The PDK used here is IHP SG13G2 with a modified .lib file: the timing, capacitance and power values were changed, while the .lef, .gds and wire RC files are unchanged. All results below are for the modified .lib, and differ from what the original PDK gives.

==> config.mk <==
export PLATFORM = ihp-sg13g2
export DESIGN_NAME = pulse_width_meter
export DESIGN_NICKNAME = d
export VERILOG_FILES = /design/src/rtl/pulse_meas_pkg.sv /design/src/rtl/sync_edge_det.sv /design/src/rtl/pulse_width_meter.sv
export SDC_FILE = /design/constraint.sdc
export NUM_CORES = 1
export LEC_CHECK = 0
export BUFFER_PORTS_ARGS = -buffer_cell sg13g2_buf_2
export CAP_MARGIN = 10
export CORE_MARGIN = 17
export CORE_UTILIZATION = 55
export CTS_CLUSTER_SIZE = 8
export DETAILED_ROUTE_END_ITERATION = 7
export HOLD_SLACK_MARGIN = 0.08
export LIB_FILES = /design/modified/sg13g2_stdcell_typ_1p20V_25C.lib
export PLACE_DENSITY = 0.78
export REMOVE_ABC_BUFFERS = 1
export SETUP_SLACK_MARGIN = 0.02
export SLEW_MARGIN = 20
export SYNTH_ARGS = -nofsm -noshare
export SYNTH_HDL_FRONTEND = slang
export SYNTH_HIERARCHICAL = 1
export SYNTH_SLANG_ARGS = --single-unit
==> constraint.sdc <==
create_clock -name clk -period 1.9 [get_ports clk]
set_clock_uncertainty 0.1 [all_clocks]
set_input_delay 0.095 -clock clk [delete_from_list [all_inputs] [get_ports clk]]
set_output_delay 0.095 -clock clk [all_outputs]
set_load 0.03 [all_outputs]
==> src/rtl/pulse_meas_pkg.sv <==
// Shared encodings and helpers for the pulse width meter.
package pulse_meas_pkg;

    localparam int unsigned STATE_W = 2;

    localparam logic [STATE_W-1:0] IDLE      = 2'd0;
    localparam logic [STATE_W-1:0] WAIT_RISE = 2'd1;
    localparam logic [STATE_W-1:0] MEASURE   = 2'd2;

    localparam logic MODE_HIGH   = 1'b0;
    localparam logic MODE_PERIOD = 1'b1;

    // Largest count representable in n bits (2**n - 1), limited to 32 bits.
    function automatic logic [31:0] sat_value(input int unsigned n);
        if (n >= 32) begin
            return 32'hFFFF_FFFF;
        end
        return (32'd1 << n) - 32'd1;
    endfunction

endpackage

==> src/rtl/sync_edge_det.sv <==
// Synchronizer chain for an asynchronous input plus registered edge detection.
module sync_edge_det #(
    parameter int unsigned SYNC_STAGES = 2
) (
    input  logic clk,
    input  logic reset,
    input  logic sig_in,
    output logic s,
    output logic rise,
    output logic fall
);

    logic [SYNC_STAGES-1:0] sync_q;
    logic                   s_d;

    assign s = sync_q[SYNC_STAGES-1];

    // Shift the async input through the chain and flag level changes of s.
    always_ff @(posedge clk) begin
        if (reset) begin
            sync_q <= '0;
            s_d    <= 1'b0;
            rise   <= 1'b0;
            fall   <= 1'b0;
        end else begin
            sync_q <= {sync_q[SYNC_STAGES-2:0], sig_in};
            s_d    <= s;
            rise   <= s & ~s_d;
            fall   <= ~s & s_d;
        end
    end

endmodule

==> src/rtl/pulse_width_meter.sv <==
// Measures high-pulse width or period of an async signal in clk cycles.
module pulse_width_meter
    import pulse_meas_pkg::*;
#(
    parameter int unsigned N           = 16,
    parameter int unsigned SYNC_STAGES = 2
) (
    input  logic         clk,
    input  logic         reset,
    input  logic         start,
    input  logic         abort,
    input  logic         mode,
    input  logic         sig_in,
    output logic         busy,
    output logic         done,
    output logic         ovf,
    output logic [N-1:0] width
);

    localparam logic [N-1:0] CNT_MAX = N'(sat_value(N));

    logic [STATE_W-1:0] state_q, state_d;
    logic [N-1:0]       cnt_q, cnt_d;
    logic [N-1:0]       width_d;
    logic               sat_q, sat_d;
    logic               ovf_d, done_d;
    logic               mode_q, mode_d;
    logic               rise, fall, end_edge;
    logic               s_unused;

    sync_edge_det #(
        .SYNC_STAGES(SYNC_STAGES)
    ) u_sync (
        .clk   (clk),
        .reset (reset),
        .sig_in(sig_in),
        .s     (s_unused),
        .rise  (rise),
        .fall  (fall)
    );

    assign end_edge = (mode_q == MODE_PERIOD) ? rise : fall;

    // Next-state, counter and result logic.
    always_comb begin
        state_d = state_q;
        cnt_d   = cnt_q;
        sat_d   = sat_q;
        width_d = width;
        ovf_d   = ovf;
        done_d  = 1'b0;
        mode_d  = mode_q;
        case (state_q)
            IDLE: begin
                if (start && !abort) begin
                    mode_d  = mode;
                    state_d = WAIT_RISE;
                end
            end
            WAIT_RISE: begin
                if (abort) begin
                    state_d = IDLE;
                end else if (rise) begin
                    cnt_d   = N'(1);
                    sat_d   = 1'b0;
                    state_d = MEASURE;
                end
            end
            MEASURE: begin
                if (abort) begin
                    state_d = IDLE;
                end else if (end_edge) begin
                    // Hitting the ceiling exactly on the end edge still counts as overflow.
                    width_d = cnt_q;
                    ovf_d   = sat_q | (cnt_q == CNT_MAX);
                    done_d  = 1'b1;
                    state_d = IDLE;
                end else if (cnt_q != CNT_MAX) begin
                    cnt_d = cnt_q + N'(1);
                end else begin
                    sat_d = 1'b1;
                end
            end
            default: begin
                state_d = IDLE;
            end
        endcase
    end

    // State and result registers; busy is registered alongside the state.
    always_ff @(posedge clk) begin
        if (reset) begin
            state_q <= IDLE;
            cnt_q   <= '0;
            sat_q   <= 1'b0;
            mode_q  <= 1'b0;
            width   <= '0;
            ovf     <= 1'b0;
            done    <= 1'b0;
            busy    <= 1'b0;
        end else begin
            state_q <= state_d;
            cnt_q   <= cnt_d;
            sat_q   <= sat_d;
            mode_q  <= mode_d;
            width   <= width_d;
            ovf     <= ovf_d;
            done    <= done_d;
            busy    <= (state_d != IDLE);
        end
    end

endmodule

==> ihp-sg13g2_excerpts/config.mk <==
# Some lines of ihp-sg13g2/config.mk
# A value set with ?= is a default, which the design's own settings replace.
export DONT_USE_CELLS += \
sg13g2_lgcp_1 \
sg13g2_sighold \
sg13g2_slgcp_1 \
sg13g2_dfrbp_2
export IO_PLACER_V ?= Metal2
export IO_PLACER_H ?= Metal3
export MIN_ROUTING_LAYER    ?= Metal2
export MAX_ROUTING_LAYER    ?= Metal5
==> ihp-sg13g2_excerpts/tech.lef <==
# Some lines of ihp-sg13g2/lef/sg13g2_tech.lef
LAYER Metal1
  TYPE ROUTING ;
  DIRECTION HORIZONTAL ;
  PITCH 0.42 ;
  WIDTH 0.16 ;
END Metal1
LAYER Metal2
  TYPE ROUTING ;
  DIRECTION VERTICAL ;
  PITCH 0.48 ;
  WIDTH 0.20 ;
END Metal2
LAYER Metal3
  TYPE ROUTING ;
  DIRECTION HORIZONTAL ;
  PITCH 0.42 ;
  WIDTH 0.20 ;
END Metal3
LAYER Metal4
  TYPE ROUTING ;
  DIRECTION VERTICAL ;
  PITCH 0.48 ;
  WIDTH 0.20 ;
END Metal4
LAYER Metal5
  TYPE ROUTING ;
  DIRECTION HORIZONTAL ;
  PITCH 0.42 ;
  WIDTH 0.20 ;
END Metal5
# Some lines of ihp-sg13g2/lef/sg13g2_stdcell.lef
SITE CoreSite
  CLASS CORE ;
  SIZE 0.48 BY 3.78 ;
END CoreSite
==> ihp-sg13g2_excerpts/setRC.tcl <==
# Some lines of ihp-sg13g2/setRC.tcl
# kohm/um and pF/um, for estimates until the routed wires are extracted.
set_layer_rc -layer Metal2 -resistance 2.53519E-03 -capacitance 1.69121E-04
set_layer_rc -layer Metal3 -resistance 1.54329E-03 -capacitance 1.82832E-04
set_layer_rc -layer Metal4 -resistance 6.31424E-04 -capacitance 1.66454E-04
set_layer_rc -layer Metal5 -resistance 6.84051E-04 -capacitance 8.57431E-05
set_wire_rc -signal -resistance 2.07259E-03 -capacitance 1.73072E-04
set_wire_rc -clock -resistance 2.48603E-03 -capacitance 1.44812E-04
==> ihp-sg13g2_excerpts/modified/cells.lib <==
/* modified .lib: these are not the original PDK's values */
/* Excerpt of the modified library that the flow read. It holds, for a selection of cell families,
   the type with the most total area after synthesis of the first run. Some cells of the worst setup
   path after synthesis of the first run are included. Some of that path's arcs have their delay
   table, with only the index points near the path's slews and loads. Of an arc's conditions, only
   those that set its delay on the path are kept. Further tables are examples, with their first few
   index points only. Other cells, attributes and tables are omitted. */
/* /design/modified/sg13g2_stdcell_typ_1p20V_25C.lib (modified) */
library (sg13g2_stdcell_typ_1p20V_25C) {
  delay_model : table_lookup;
  capacitive_load_unit (1,pf);
  leakage_power_unit : "1pW";
  time_unit : "1ns";
  voltage_unit : "1V";
  nom_voltage : 1.2;
  power_lut_template (POWER_7x7ds1) {
    variable_1 : input_transition_time;
    variable_2 : total_output_net_capacitance;
  }
  lu_table_template (TIMING_DELAY_7x7ds1) {
    variable_1 : input_net_transition;
    variable_2 : total_output_net_capacitance;
  }
  power_lut_template (passive_POWER_7x1ds1) {
    variable_1 : input_transition_time;
  }
  cell (sg13g2_a21oi_1) {
    area : 9.072;
    cell_leakage_power : 74.41;
    pin (Y) {
      direction : "output";
      function : "!((A1*A2)+B1)";
      internal_power () {
        related_pin : "B1";
        rise_power (POWER_7x7ds1) {
          index_1 ("0.0186, 0.0966");
          index_2 ("0.001, 0.0234");
          values ( \
            "0.00163154, 0.00195706", \
            "0.00158829, 0.00177601" \
          );
        }
      }
    }
    pin (A1) {
      direction : "input";
      capacitance : 0.00283308;
    }
    pin (A2) {
      direction : "input";
      capacitance : 0.00286652;
    }
    pin (B1) {
      direction : "input";
      capacitance : 0.00270559;
    }
  }
  cell (sg13g2_a22oi_1) {
    area : 10.8486;
    pin (Y) {
      direction : "output";
      function : "!((A1*A2)+(B1*B2))";
      timing () {
        related_pin : "A1";
        timing_sense : negative_unate;
        timing_type : combinational;
        when : "(A2 * B1)";
        cell_rise (TIMING_DELAY_7x7ds1) {
          index_1 ("0.0186, 0.0966, 0.174");
          index_2 ("0.001, 0.0234");
          values ( \
            "0.0551568, 0.189261", \
            "0.0836686, 0.223233", \
            "0.100624, 0.251511" \
          );
        }
      }
    }
    pin (A1) {
      direction : "input";
      capacitance : 0.00291739;
    }
    pin (A2) {
      direction : "input";
      capacitance : 0.00290995;
    }
    pin (B1) {
      direction : "input";
      capacitance : 0.0028556;
    }
    pin (B2) {
      direction : "input";
      capacitance : 0.00283447;
    }
  }
  cell (sg13g2_and2_1) {
    area : 9.072;
    cell_leakage_power : 155.499;
    pin (X) {
      direction : "output";
      function : "(A*B)";
      timing () {
        related_pin : "A";
        timing_sense : positive_unate;
        timing_type : combinational;
        cell_rise (TIMING_DELAY_7x7ds1) {
          index_1 ("0.0186, 0.0966");
          index_2 ("0.001, 0.0234, 0.039");
          values ( \
            "0.0682864, 0.139134, 0.184149", \
            "0.101442, 0.173292, 0.218228" \
          );
        }
      }
    }
    pin (A) {
      direction : "input";
      capacitance : 0.00216118;
    }
    pin (B) {
      direction : "input";
      capacitance : 0.0021557;
    }
  }
  cell (sg13g2_buf_8) {
    area : 23.5872;
    cell_leakage_power : 574.933;
    pin (X) {
      direction : "output";
      function : "A";
      timing () {
        related_pin : "A";
        timing_sense : positive_unate;
        timing_type : combinational;
        cell_rise (TIMING_DELAY_7x7ds1) {
          index_1 ("0.0186, 0.0966");
          index_2 ("0.001, 0.1872");
          values ( \
            "0.0966558, 0.22267", \
            "0.162064, 0.290112" \
          );
        }
      }
    }
    pin (A) {
      direction : "input";
      capacitance : 0.00702394;
    }
  }
  cell (sg13g2_dfrbpq_1) {
    area : 48.9888;
    cell_leakage_power : 433.939;
    pin (Q) {
      direction : "output";
      function : "IQ";
      timing () {
        related_pin : "CLK";
        timing_sense : non_unate;
        timing_type : rising_edge;
        cell_rise (TIMING_DELAY_7x7ds1) {
          index_1 ("0.0186, 0.0966, 0.174");
          index_2 ("0.001, 0.0234");
          values ( \
            "0.181322, 0.257005", \
            "0.224904, 0.301254", \
            "0.25468, 0.33089" \
          );
        }
      }
    }
    pin (CLK) {
      direction : "input";
      capacitance : 0.00235423;
      internal_power () {
        rise_power (passive_POWER_7x1ds1) {
          index_1 ("0.0186, 0.0966, 0.174");
          values ( \
            "0.00662808, 0.0063963, 0.00641214" \
          );
        }
      }
    }
    pin (D) {
      direction : "input";
      capacitance : 0.00120668;
    }
    pin (RESET_B) {
      direction : "input";
      capacitance : 0.00432366;
    }
    ff (IQ,IQN) {
      clear : "RESET_B'";
      clocked_on : "CLK";
      next_state : "D";
    }
  }
  cell (sg13g2_inv_1) {
    area : 5.4432;
    cell_leakage_power : 71.8236;
    pin (Y) {
      direction : "output";
      function : "!(A)";
      timing () {
        related_pin : "A";
        timing_sense : negative_unate;
        timing_type : combinational;
        cell_rise (TIMING_DELAY_7x7ds1) {
          index_1 ("0.0186, 0.0966");
          index_2 ("0.001, 0.0234, 0.039");
          values ( \
            "0.0302301, 0.124798, 0.188361", \
            "0.0585551, 0.187247, 0.253343" \
          );
        }
      }
    }
    pin (A) {
      direction : "input";
      capacitance : 0.00283878;
    }
  }
  cell (sg13g2_mux2_1) {
    area : 18.144;
    cell_leakage_power : 160.12;
    pin (X) {
      direction : "output";
      function : "(!S*A0)+(S*A1)";
      timing () {
        related_pin : "A0";
        timing_sense : positive_unate;
        timing_type : combinational;
        cell_rise (TIMING_DELAY_7x7ds1) {
          index_1 ("0.0186, 0.0966, 0.174");
          index_2 ("0.001, 0.0234");
          values ( \
            "0.0793178, 0.150218", \
            "0.114972, 0.186207", \
            "0.139235, 0.211366" \
          );
        }
      }
    }
    pin (A0) {
      direction : "input";
      capacitance : 0.0025303;
    }
    pin (A1) {
      direction : "input";
      capacitance : 0.002625;
    }
    pin (S) {
      direction : "input";
      capacitance : 0.00459578;
    }
  }
  cell (sg13g2_nand2_1) {
    area : 7.2576;
    cell_leakage_power : 98.3072;
    pin (Y) {
      direction : "output";
      function : "!(A*B)";
      internal_power () {
        related_pin : "B";
        rise_power (POWER_7x7ds1) {
          index_1 ("0.0186, 0.0966, 0.174");
          index_2 ("0.001, 0.0234");
          values ( \
            "0.00182224, 0.00196007", \
            "0.00167973, 0.0018329", \
            "0.00178841, 0.00177529" \
          );
        }
      }
    }
    pin (A) {
      direction : "input";
      capacitance : 0.00308795;
    }
    pin (B) {
      direction : "input";
      capacitance : 0.00318659;
    }
  }
  cell (sg13g2_nand4_1) {
    area : 10.8864;
    pin (Y) {
      direction : "output";
      function : "!(A*B*C*D)";
      timing () {
        related_pin : "B";
        timing_sense : negative_unate;
        timing_type : combinational;
        cell_fall (TIMING_DELAY_7x7ds1) {
          index_1 ("0.0186, 0.0966, 0.174");
          index_2 ("0.001, 0.0234");
          values ( \
            "0.109684, 0.383765", \
            "0.149541, 0.433087", \
            "0.177925, 0.479856" \
          );
        }
      }
    }
    pin (A) {
      direction : "input";
      capacitance : 0.003072;
    }
    pin (B) {
      direction : "input";
      capacitance : 0.00322106;
    }
    pin (C) {
      direction : "input";
      capacitance : 0.0032411;
    }
    pin (D) {
      direction : "input";
      capacitance : 0.00320929;
    }
  }
  cell (sg13g2_nor2_1) {
    area : 7.2576;
    cell_leakage_power : 97.8497;
    pin (Y) {
      direction : "output";
      function : "!(A+B)";
    }
    pin (A) {
      direction : "input";
      capacitance : 0.00240214;
    }
    pin (B) {
      direction : "input";
      capacitance : 0.00230606;
    }
  }
  cell (sg13g2_nor3_2) {
    area : 16.3296;
    pin (Y) {
      direction : "output";
      function : "!(A+B+C)";
      timing () {
        related_pin : "A";
        timing_sense : negative_unate;
        timing_type : combinational;
        cell_rise (TIMING_DELAY_7x7ds1) {
          index_1 ("0.0186, 0.0966");
          index_2 ("0.001, 0.0468");
          values ( \
            "0.0963522, 0.378828", \
            "0.130949, 0.416582" \
          );
        }
      }
    }
    pin (A) {
      direction : "input";
      capacitance : 0.00455016;
    }
    pin (B) {
      direction : "input";
      capacitance : 0.00454392;
    }
    pin (C) {
      direction : "input";
      capacitance : 0.00440176;
    }
  }
  cell (sg13g2_o21ai_1) {
    area : 9.072;
    cell_leakage_power : 122.841;
    pin (Y) {
      direction : "output";
      function : "!((A1+A2)*B1)";
      timing () {
        related_pin : "A2";
        timing_sense : negative_unate;
        timing_type : combinational;
        cell_fall (TIMING_DELAY_7x7ds1) {
          index_1 ("0.0966, 0.174, 0.3294");
          index_2 ("0.001, 0.0234, 0.039");
          values ( \
            "0.0619399, 0.167054, 0.231419", \
            "0.0745186, 0.195675, 0.263093", \
            "0.0893988, 0.241767, 0.317301" \
          );
        }
      }
    }
    pin (A1) {
      direction : "input";
      capacitance : 0.00236009;
    }
    pin (A2) {
      direction : "input";
      capacitance : 0.00233842;
    }
    pin (B1) {
      direction : "input";
      capacitance : 0.00224674;
    }
  }
  cell (sg13g2_or2_1) {
    area : 9.072;
    cell_leakage_power : 158.555;
    pin (X) {
      direction : "output";
      function : "(A+B)";
      timing () {
        related_pin : "B";
        timing_sense : positive_unate;
        timing_type : combinational;
        cell_fall (TIMING_DELAY_7x7ds1) {
          index_1 ("0.174, 0.3294, 0.6408");
          index_2 ("0.001, 0.0234, 0.039");
          values ( \
            "0.164555, 0.243131, 0.285735", \
            "0.203243, 0.285351, 0.328214", \
            "0.256512, 0.346508, 0.390677" \
          );
        }
      }
    }
    pin (A) {
      direction : "input";
      capacitance : 0.00182687;
    }
    pin (B) {
      direction : "input";
      capacitance : 0.00169987;
    }
  }
  cell (sg13g2_tiehi) {
    area : 7.2576;
    cell_leakage_power : 40.0656;
    pin (L_HI) {
      direction : "output";
      function : "1";
    }
  }
}
Results with the modified .lib:
; ---- Word level (Yosys, flattened, before mapping)
; Cells that the tools add are included.
; Widths: inputs -> output; s select.
[op_classes]
n_addsub = 1
n_eq_ne = 10
mux = 20
n_bitwise = 7
n_reduce_logical = 10
[ops]
columns = op, count
row1 = $mux 16, 5
row2 = $pmux 16 s2, 1
row3 = $add 16x1->16 const B, 1
row4 = $eq 16x16->1 const B, 1
row5 = $ne 16x16->1 const B, 1
row6 = $reduce_and 6->1, 2
row7 = $mux 2, 5
row8 = $ne 2x2->1 const B, 5
row9 = $mux 1, 7
row10 = $pmux 2 s3, 1
row11 = $not 1->1, 4
row12 = $reduce_bool 2->1, 2
row13 = $reduce_and 3->1, 1
row14 = $reduce_or 3->1, 1
row15 = $and 1x1->1, 2
row16 = $eq 2x1->1 const B, 1
row17 = $eq 2x2->1 const B, 1
row18 = $logic_not 2->1, 1
row19 = $ne 2x1->1 const B, 1
row20 = $pmux 1 s2, 1
row21 = $reduce_and 2->1, 1
row22 = $logic_and 1x1->1, 1
row23 = $logic_not 1->1, 1
row24 = $or 1x1->1, 1
[totals]
regBits = 44
inputBits = 6
elab_cells = 60

; ---- Logic depth before layout (Yosys ltp)
; Gate-level depths: netlist of the first run.
[depth]
word_depth = 5
depth_mapped = 7

; ---- By module
; Netlist of the first run, hierarchy kept.
[by_module_without_submodules]
columns = mod, n_inst, cells_each, area_each_um2, seq_area_each_um2
row1 = pulse_width_meter, 1, 226, 3585.0, 1910.6
row2 = sync_edge_det, 1, 12, 306.6, 244.9

; ---- Worst setup path after synthesis of the first run
; No wires, ideal clock.
[synth_path]
path_kind = reg-to-reg
from = register cnt_q[0]
to = register cnt_q[9]
arrival_ps = 1328
t_required_ps = 1648
path_slack_ps = 321
path_stages_with_launch = 8
synth_period_minus_slack_ps = 1579
path_cell_list = dfrbpq_1 -> buf_8 -> nand4_1 -> or2_1 -> nor3_2 -> o21ai_1 -> buf_4 -> a22oi_1
[synth_via]
elab_chain_len = 5
[synth_lines]
columns = item, line_no
row1 = start: declaration, pulse_width_meter.sv:23  ; logic [N-1:0] cnt_q, cnt_d;
row2 = start signal: assignment, pulse_width_meter.sv:103  ; cnt_q <= cnt_d;
row3 = $add 16x1->16, pulse_width_meter.sv:79  ; cnt_d = cnt_q + N'(1);
row4 = $mux 16, pulse_width_meter.sv:78  ; end else if (cnt_q != CNT_MAX) begin
row5 = $mux 16, pulse_width_meter.sv:72  ; end else if (end_edge) begin
row6 = $mux 16, pulse_width_meter.sv:70  ; if (abort) begin
row7 = $pmux 16 s2, pulse_width_meter.sv:53  ; case (state_q)
; Several ways; a longest one is shown, not always the timed one. The select of a mux whose other input is x is not followed.
; A chain may end at the register's enable or synchronous reset.

; ---- Worst setup path after layout of the first run
[layout_path]
from = input port abort
to = register state_q[1]
[layout_via]
elab_chain_len = 4
[layout_lines]
columns = item, line_no
row1 = start: declaration, pulse_width_meter.sv:11  ; input logic abort,
row2 = $logic_not 1->1, pulse_width_meter.sv:55  ; if (start && !abort) begin
row3 = $logic_and 1x1->1, pulse_width_meter.sv:55
row4 = $mux 2, pulse_width_meter.sv:55
row5 = $pmux 2 s3 *, pulse_width_meter.sv:53
row6 = end signal: assignment, pulse_width_meter.sv:102  ; state_q <= state_d;
row7 = end: declaration, pulse_width_meter.sv:22  ; logic [STATE_W-1:0] state_q, state_d;
; Mark *: on every way between the ends. The rest lies on a longest branch, timed or not.

; ---- Use of the excerpt's cells after synthesis of the first run
[synth_cell_usage]
columns = lib_cell, count, total_area_um2
row1 = dfrbpq_1, 44, 2155.5
row2 = nand2_1, 45, 326.6
row3 = a21oi_1, 31, 281.2
row4 = nor2_1, 19, 137.9
row5 = o21ai_1, 14, 127.0
row6 = a22oi_1, 7, 75.9
row7 = inv_1, 11, 59.9
row8 = and2_1, 6, 54.4
row9 = buf_8, 2, 47.2
row10 = nand4_1, 4, 43.5
row11 = nor3_2, 2, 32.7
row12 = mux2_1, 1, 18.1
row13 = or2_1, 2, 18.1
row14 = tiehi, 2, 14.5
row15 = other types (20), 48, 499.0
row16 = all cells, 238, 3891.6

; ---- Worst setup path after synthesis of the first run, arc by arc
; No wires, ideal clock.
[synth_launch]
path_kind = reg-to-reg
launch_clk_at_ns = 0.0000
[synth_arcs]
columns = lib_cell, arc, edge_in_out, in_slew_ns, output_load_pF, cell_delay_ns, t_out_ns
row1 = dfrbpq_1, CLK -> Q, rise -> rise, 0.0000, 0.0071, 0.1916, 0.1916
row2 = buf_8, A -> X, rise -> rise, 0.0472, 0.0245, 0.1367, 0.3283
row3 = nand4_1, B -> Y, rise -> fall, 0.0467, 0.0129, 0.2709, 0.5992
row4 = or2_1, B -> X, fall -> fall, 0.2798, 0.0094, 0.2214, 0.8206
row5 = nor3_2, A -> Y, fall -> rise, 0.0628, 0.0144, 0.1989, 1.0195
row6 = o21ai_1, A2 -> Y, rise -> fall, 0.1759, 0.0029, 0.0850, 1.1045
row7 = buf_4, A -> X, fall -> fall, 0.0478, 0.0193, 0.1543, 1.2588
row8 = a22oi_1, A1 -> Y, fall -> rise, 0.0529, 0.0012, 0.0689, 1.3278
[synth_capture]
arrival_ns = 1.3278
t_required_ns = 1.6484
path_slack_ns = 0.3206

Results with the modified .lib:
==> results.md, run 1 <==
* Clock slew seen by the registers of the worst setup and hold paths at around 0.080 ns
* Worst reg2reg path depth at 5
* Pre-antenna DRT Iters at 4
* Final Worst Setup Slack at about 0.057 ns
* CTS tree: built
* Port buffer count at 24
* #FFs+latches synth at 44
* Reg-to-reg startpoint: state_q[0]
* Worst hold start: start
* Worst hold-check path type: in2reg
* Synth Area per Inst at between 15 and 20 um^2
* Largest net degree at the start of global routing at 9
* DP Worst Slack at 0.08595 ns
* Rows at 21
* Startpoint types: input port
* Power density over the cells at ~240 mW/mm^2
* Slew HR at 85.73%
* Hold Crit Endpoint: state_q[0]
* Slew Limit Fails at 0
* Max-fanout violation count at 0
* Clk sinks at 44
* WL Metal4 at 261 um
* Final Non-Filler Cells at approximately 340
* Root Driver: buf_4
* Num CTS Buffers at 9
* MaxCap Viol Count at 0
* Die height at ~120 um
* Mapped Area at between 0.003 and 0.004 mm^2
* Fillers at 326
* Metal3 WL at roughly 2700 um
* Maximum vdd drop at about 3.5 mV
* Core area at between 0.006 and 0.007 mm^2
* Remaining global-route overflow at 0
* CP cell instances: buf_2, dlygate4sd3_1, nor3_2, a21oi_2, nor2_1, dlygate4sd3_1
* Tapcells at 0
* Dpl cells at between 300 and 400
* CP Capture Type: flop
* Initial Utilization at between 50% and 60%
* Drt via density at roughly 5.5
* Crit path arrival time at roughly 2 ns
* Hold Slack at -0.03024 ns
* Most common cell after layout, fill and taps aside: nand2_1
* Crit Path Max Fanout at 5
* Slew of the pin with the lowest slew margin at around 0.36 ns
* Vias in the first global route at 1786
* Final Hold Viols at 1
* Die Wd at about 120 um
* ANT cells at 0
* Die Area at 0.01395 mm^2
* Post-layout min period at 1.843 ns
* Setup TNS at 0 ns
* Final HPWL DP at around 4700 um
* Fraction of layout cells with a size suffix above 1 at between 10% and 20%
* Critical R2R Capture: state_q[1]
* Crit-path most repeated cell: dlygate4sd3_1
* CP Buf/Inv Count at 3
* GRT Total Usage at about 6.6%
* Sequential share of the synthesized area at between 50% and 60%
* Failing checks: hold timing
* Htree depth at 3
* Worst endpoint required time at 2.08 ns
* Final Wtd Congestion at about 0.45
* Initial antenna violation count at 0
* Leakage power at 0.1045 uW
* Top Family by Delay on Critical Path: buffers and inverters
* First-pass GRT wire length at between 10000 and 15000 um
* CTS Buffer Depth at 2
* I/O pin count at 25
* Fmax at 0.5427 GHz
* DRT Metal2 WL at about 3500 um
* Status: complete, but fails checks
* Critical path class: in2reg
* YS warnings at 4
* Critical path's slowest cell: dlygate4sd3_1
* Cell depth of the worst min-delay path at 4
* Register-to-register setup slack at 0.10 ns
* Final Setup Violations at 0
* DRC at 0
* Distinct cell type count of the synthesized netlist at 34
* Slowest cell delay on critical path at approximately 0.7 ns
* Routed WL at about 6500 um
* Cells after Synth at 238
* Nets at 342
* Avg WL per Cell at 19.30 um
* Iter 0 DRT Violations at 106
* Routed vias at ~1800
* Worst-Skew Late Latency at between 0.4 and 0.5 ns
* Post-route ant nets at 0
* Synth-to-Final Area Change at 22.33%
* Most frequent cells in the layout: 45 x nand2_1, 44 x tiehi, 43 x dfrbpq_1
* Final period util at 96.98%
## final cells by class
class	count	area (um^2)	area share (%)
flip-flops and latches	44	2157	45.31
multi-input cells	171	1546	32.47
repair buffers	54	504.4	10.59
tie cells	44	319.3	6.707
clock buffers	13	166.9	3.506
inverters	12	67.13	1.410
## worst min-delay path, delay by kind of cell
| kind | cells | cell delay (ns) |
|---|---|---|
| and+or+nand+nor | 2 | 0.20 |
| buffers and inverters | 1 | 0.09 |
| AOI/OAI and AO/OA | 1 | 0.06 |
## registers in the layout (all words and copies together) (netlist names)
register       flops
mode_q             1
ovf                1
done               1
sat_q              1
state_q            2
cnt_q             16
width             16
u_sync/rise        1
u_sync/sync_q      2
u_sync/s_d         1
u_sync/fall        1
busy               1
## how the worst max path moves through the flow
| stage | startpoint | to | cells after the start | slack [ns] |
|---|---|---|---|---|
| global placement | cnt_q[1] | cnt_q[9] | 5 | 0.14 |
| detailed placement | cnt_q[1] | cnt_q[13] | 5 | 0.09 |
| CTS | abort | state_q[1] | 6 | 0.05 |
| finish | abort | state_q[1] | 6 | 0.06 |
| global route | state_q[0] | state_q[1] | 5 | -0.04 |
| floorplan | cnt_q[0] | cnt_q[10] | 5 | 0.39 |
## Yosys cell counts, drive strengths merged
cell type | instances | area (um^2)
nand3b | 3 | 38.10
dfrbpq | 44 | 2156
mux2 | 1 | 18.14
tiehi | 2 | 14.52
or4 | 1 | 14.52
nand2 | 46 | 337.5
nor4 | 2 | 21.77
nand4 | 4 | 43.55
buf | 9 | 116.1
a21oi | 33 | 310.3
nor2 | 20 | 148.8
a22oi | 7 | 75.94
or3 | 1 | 14.52
or2 | 3 | 29.03
and3 | 1 | 12.70
and4 | 1 | 14.52
o21ai | 14 | 127.0
nor3 | 12 | 123.4
and2 | 6 | 54.43
nor2b | 5 | 48.99
inv | 12 | 67.13
nand2b | 2 | 23.59
nand3 | 9 | 81.65
## power by group
group	total, uW	internal, uW	switching (uW)
clock network	323	144	179
registers	761	754	6.85
logic	43.5	13.6	29.8
## logic make-up (layout without fill, tap and decap cells)
logic type	Yosys count	count (layout)	synth area share [%]
compound gates	54	54	13.19
simple gates	116	116	25.88
mux	1	1	0.4662
buf+inv	21	79	4.709
other cells	2	44	0.3730
flops	44	44	55.39
## through the flow
step                hold WS [ns]  util (%)  power, uW  area [um^2]
global placement          0.1899     66.75      812.7         4425
detailed placement        0.1924     66.75      813.1         4425
floorplan                0.05307         -      796.5         4081
finish                  -0.03024     71.81       1127         4761
global route            0.005513     71.81       1178         4761
CTS                       0.1296     70.99       1137         4707
## metal layers
layer	up-vias	track usage [%]	part of all wire [%]
Metal5	-	0	0.40
Metal4	2	0	4.0
Metal3	43	9.962	41
Metal2	808	17.43	54
Metal1	996	-	-
## what timing repair did
action / CTS / global route
setup buffers: 0 / 6
endpoints found under the hold margin: 13 / 2
gates resized for setup: 0 / 2
hold buffers: 7 / 1
setup endpoints to repair: 0 / 15
Power figures use the tool's default switching activity.
==> run 2, diff against run 1 <==
--- a/config.mk
+++ b/config.mk
@@ -8,12 +8,12 @@
 export BUFFER_PORTS_ARGS = -buffer_cell sg13g2_buf_2
 export CAP_MARGIN = 10
 export CORE_MARGIN = 17
-export CORE_UTILIZATION = 55
+export CORE_UTILIZATION = 52
 export CTS_CLUSTER_SIZE = 8
 export DETAILED_ROUTE_END_ITERATION = 7
 export HOLD_SLACK_MARGIN = 0.08
 export LIB_FILES = /design/modified/sg13g2_stdcell_typ_1p20V_25C.lib
-export PLACE_DENSITY = 0.78
+export PLACE_DENSITY = 0.77
 export REMOVE_ABC_BUFFERS = 1
 export SETUP_SLACK_MARGIN = 0.02
 export SLEW_MARGIN = 20
==> constraint.sdc (replaced) <==
create_clock -name clk -period 1.6 [get_ports clk]
set_clock_uncertainty 0.1 [all_clocks]
set_input_delay 0.08 -clock clk [delete_from_list [all_inputs] [get_ports clk]]
set_output_delay 0.08 -clock clk [all_outputs]
set_load 0.03 [all_outputs]
Results with the modified .lib:
==> results.md, run 2 (same netlist as run 1, synthesis figures left out) <==
* Status: complete, but fails checks
* Failing checks: setup timing
* Final period util at 108.5%
* Post-route cell area at ~0.0052 mm^2
* Iter 0 DRT Violations at 122
* RSZ-0062 raised after global routing: yes
* End point of the critical path: cnt_q[13]
* Final HPWL DP at 5178 um
* Largest net degree at the start of global routing at 9
* Critical path class: in2reg
* Drt via density at around 5.4
* Final Worst Setup Slack at -0.1355 ns
* Registers with the most flip-flops: cnt_q x16, width x16
* Slew HR at between 80 and 90%
* Worst-Skew Late Latency at ~0.42 ns
* ANT cells at 0
* Setup TNS at -0.8866 ns
* Crit path arrival time at about 1.9 ns
* MaxCap Viol Count at 0
* Avg WL per Cell at between 15 and 20 um
* CP Capture Type: flop
* Remaining global-route overflow at 0
* Leakage power at ~0.12 uW
* Die Wd at approximately 120 um
* Initial Utilization at 54.47%
* Htree depth at 3
* Fmax at slightly below 0.6 GHz
* Core area at approximately 0.007 mm^2
* Slew of the pin with the lowest slew margin at roughly 0.34 ns
* Routed vias at between 1500 and 2000
* I/O pin count at 25
* Crit Path Max Fanout at 5
* Final Util at around 73%
* Worst endpoint required time at approximately 1.8 ns
* Storage cell area at ~0.0022 mm^2
* Reg-to-reg startpoint: cnt_q[10]
* GRT Total Usage at under 10%
* Most common cell after layout, fill and taps aside: tiehi
* Worst hold-check path type: in2reg
* Nets at 371
* Die Area at 0.01452 mm^2
* Synth-to-Final Area Change at 34.64%
* Slew Limit Fails at 0
* Crit path from: abort
* Power density over the cells at between 200 and 300 mW/mm^2
* Max-fanout violation count at 0
* Cell depth of the worst min-delay path at 5
* Most frequent cells in the layout: 44 x tiehi, 42 x dfrbpq_1, 39 x nand2_1
* WL Metal4 at ~430 um
* Worst reg2reg path depth at 6
* Register-to-register setup slack at -0.10 ns
* Routed WL at about 7300 um
* Hold Slack at 0.1254 ns
* DP Worst Slack at -0.04808 ns
* Post-layout min period at 1.736 ns
* First-pass GRT wire length at between 10000 and 15000 um
* Clk sinks at 44
* Maximum vdd drop at ~3.6 mV
* Metal3 WL at 2975 um
* Startpoint types: input port
* Vias in the first global route at approximately 1900
* Tapcells at 0
* CTS Buffer Depth at 2
* CTS tree: built
* Pre-antenna DRT Iters at 4
* Num CTS Buffers at 9
* Die height at about 120 um
* Clock slew seen by the registers of the worst setup and hold paths at 0.08 ns
* Initial antenna violation count at 0
* Final Setup Violations at 13
* Final Hold Viols at 0
* Area of the multi-input gates at roughly 0.0016 mm^2
* DRC at 0
* Cell Area, Placed at approximately 0.0046 mm^2
* Final Wtd Congestion at roughly 0.45
* Fillers at 335
* Port buffer count at 24
* Post-route ant nets at 0
* Critical R2R Capture: cnt_q[1]
* Fraction of layout cells with a size suffix above 1 at about a fifth
* Rows at 22
* DRT Metal2 WL at between 3000 and 4000 um
* Root Driver: buf_4
run 2: cell count changes in the layout (fill, tap and decap cells not counted), sizes merged:
| cell | previous run | this run |
|---|---|---|
| buf | 60 | 87 |
| dlygate4sd3 | 7 | 9 |
run 2: area by class of cell:
| type | instances | area share (%) |
|---|---|---|
| clock buffer | 13 | 3.186 |
| inverter | 12 | 1.281 |
| multi-input combinational | 171 | 30.37 |
| sequential | 44 | 41.21 |
| tie | 44 | 6.094 |
| timing repair buffer | 83 | 17.87 |
run 2: worst max-delay path: stages:
cell and delay, ns:
buf_2 0.13, dlygate4sd3_1 0.71, or4_1 0.29, a21oi_2 0.19, buf_1 0.23, nand3_1 0.15
a22oi_1 0.12
run 2: per-layer routing:
metal	share of wire (%)	vias to the layer above	track usage, %
Metal5	0	-	0
Metal3	41	71	9.806
Metal2	53	849	18.70
Metal1	-	1060	-
Metal4	6.0	0	0
run 2: report_power, final:
| group | switching, uW | internal [uW] |
|---|---|---|
| clock | 214 | 171 |
| combinational | 39.9 | 21.1 |
| sequential | 5.34 | 895 |
run 2: how the worst min path moves through the flow:
stage | startpoint | endpoint | slack [ns]
6_report | abort | ovf | 0.13
5_1_grt | abort | width[13] | 0.11
4_1_cts | abort | mode_q | 0.08
3_5_place_dp | u_sync/sync_q[1] | u_sync/fall | 0.20
3_3_place_gp | u_sync/sync_q[1] | u_sync/fall | 0.19
2_1_floorplan | reset | cnt_q[0] | 0.04
run 2: what timing repair did:
item	CTS	global route
setup buffers	4	6
endpoints found under the setup margin	18	35
pin swaps	12	13
hold buffers	9	0
gates resized for setup	7	30
endpoints found under the hold margin	14	0
run 2: through the flow:
stage	instances	total power, uW
3_3_place_gp	336	966.7
6_report	367	1347
2_1_floorplan	271	945.8
4_1_cts	362	1357
5_1_grt	367	1413
3_5_place_dp	336	967.6
==> run 3, diff against run 2 <==
--- a/config.mk
+++ b/config.mk
@@ -8,12 +8,13 @@
 export BUFFER_PORTS_ARGS = -buffer_cell sg13g2_buf_2
 export CAP_MARGIN = 10
 export CORE_MARGIN = 17
-export CORE_UTILIZATION = 52
+export CORE_UTILIZATION = 53
+export CTS_BUF_LIST = sg13g2_buf_8
 export CTS_CLUSTER_SIZE = 8
 export DETAILED_ROUTE_END_ITERATION = 7
 export HOLD_SLACK_MARGIN = 0.08
 export LIB_FILES = /design/modified/sg13g2_stdcell_typ_1p20V_25C.lib
-export PLACE_DENSITY = 0.77
+export PLACE_DENSITY_LB_ADDON = 0.08
 export REMOVE_ABC_BUFFERS = 1
 export SETUP_SLACK_MARGIN = 0.02
 export SLEW_MARGIN = 20
Results with the modified .lib:
==> results.md, run 3 (same netlist as run 1, synthesis figures left out) <==
* Port buffer count at 24
* Setup TNS at -0.2493 ns
* Post-layout min period at about 1.7 ns
* Worst hold-check path type: in2reg
* Tapcells at 0
* Largest net degree at the start of global routing at 9
* Final Wtd Congestion at about 0.46
* First-pass GRT wire length at 11420 um
* Reg-to-reg startpoint: cnt_q[4]
* Initial Utilization at between 50% and 60%
* MaxCap Viol Count at 0
* Storage cell area at approximately 0.0022 mm^2
* Routed vias at 1948
* Avg WL per Cell at approximately 19 um
* Crit path from: cnt_q[4]
* CTS Buffer Depth at 2
* Core area at between 0.007 and 0.008 mm^2
* Post-route ant nets at 0
* Crit Path Max Fanout at 5
* GRT Total Usage at under 10%
* Remaining global-route overflow at 0
* Pre-antenna DRT Iters at 4
* Root Driver: buf_8
* Most frequent cells in the layout: 44 x nand2_1, 44 x dfrbpq_1, 44 x tiehi
* CTS tree: built
* Die Wd at 119.7 um
* Failing checks: setup timing
* Slew Limit Fails at 0
* CP Capture Type: flop
* I/O pin count at 25
* Routed WL at between 6000 and 7000 um
* Final Setup Violations at 9
* Nets at between 300 and 400
* Final period util at 103.8%
* Worst-Skew Late Latency at around 0.31 ns
* Drt via density at between 5 and 6
* Die Area at 0.01433 mm^2
* DRC at 0
* RSZ-0062 raised after global routing: yes
* Clk sinks at between 40 and 50
* Maximum vdd drop at ~2.5 mV
* Iter 0 DRT Violations at approximately 140
* Slew of the pin with the lowest slew margin at around 0.46 ns
* Status: complete, but fails checks
* Htree depth at 3
* Vias in the first global route at between 1500 and 2000
* Max-fanout violation count at 0
* Synth-to-Final Area Change at 32.21%
* Critical R2R Capture: cnt_q[9]
* Startpoint types: flop
* Crit path arrival time at ~1.7 ns
* Area of the multi-input gates at roughly 0.0016 mm^2
* Leakage power at 0.1137 uW
* Die height at roughly 120 um
* Rows at 22
* Register-to-register setup slack at -0.06 ns
* Registers with the most flip-flops: cnt_q x16, width x16
* End point of the critical path: cnt_q[9]
* Initial antenna violation count at 0
* Final Worst Setup Slack at -0.06129 ns
* Worst reg2reg path depth at 7
* Fraction of layout cells with a size suffix above 1 at roughly 17%
* Clock slew seen by the registers of the worst setup and hold paths at approximately 0.05 ns
* Final Hold Viols at 0
* Critical path class: reg2reg
* Hold Slack at 0.1335 ns
* Num CTS Buffers at 9
* Fmax at ~0.6 GHz
* Worst endpoint required time at between 1.5 and 2 ns
* Final HPWL DP at 5154 um
* ANT cells at 0
* Fillers at around 340
* Slew HR at roughly four fifths
* Power density over the cells at 289.6 mW/mm^2
run 3: area by class of cell:
class | instances | area share, %
clock buffer | 9 | 4.126
multi-input combinational | 171 | 30.82
clock inverter | 4 | 0.4231
timing repair buffer | 79 | 15.23
sequential | 44 | 41.89
inverter | 12 | 1.305
tie | 44 | 6.206
run 3: worst max-delay path, cell delays in order, from the launching register on:
cell and delay (ns):
dfrbpq_1 0.22, nand4_1 0.31, buf_1 0.24, nor2_2 0.10
a21oi_2 0.15, buf_8 0.21, nand3_1 0.09, a22oi_1 0.08
run 3: repair_timing:
action	CTS	global route
gates resized for setup	9	15
endpoints found under the setup margin	18	35
setup buffers	2	4
gates cloned	0	0
hold buffers	5	0
hold endpoints to repair	5	0
pin swaps	7	15
run 3: metal layers:
layer / routed length (um) / global-route usage [%] / share of wire (%)
Metal5: 0 / 0 / 0
Metal4: 317 / 0 / 4.6
Metal3: 2679 / 10.16 / 39
Metal2: 3947 / 20.07 / 57
run 3: stage by stage:
stage / setup WS, ns / power, uW / util [%] / std cells / area, um^2
floorplan: 0.09178 / 945.8 / - / 271 / 4081
global placement: -0.03991 / 968.7 / 65.51 / 339 / 4629
detailed placement: -0.02641 / 970.2 / 65.51 / 339 / 4629
CTS: -0.06175 / 1503 / 71.06 / 359 / 5020
global route: -0.2421 / 1558 / 72.83 / 363 / 5146
finish: -0.06129 / 1490 / 72.83 / 363 / 5146
run 3: worst min path at each step:
stage / startpoint / to / slack [ns] / cells past startpoint
global placement: u_sync/sync_q[1] / u_sync/fall / 0.19 / 1
floorplan: reset / cnt_q[0] / 0.04 / 1
detailed placement: u_sync/sync_q[1] / u_sync/fall / 0.20 / 1
finish: abort / mode_q / 0.13 / 4
global route: abort / mode_q / 0.18 / 4
CTS: abort / mode_q / 0.11 / 4
run 3: power by group:
group          total, uW  internal [uW]  switching [uW]
Combinational       59.3           18.4            40.8
Sequential           905            901            4.56
Clock                526            283             243
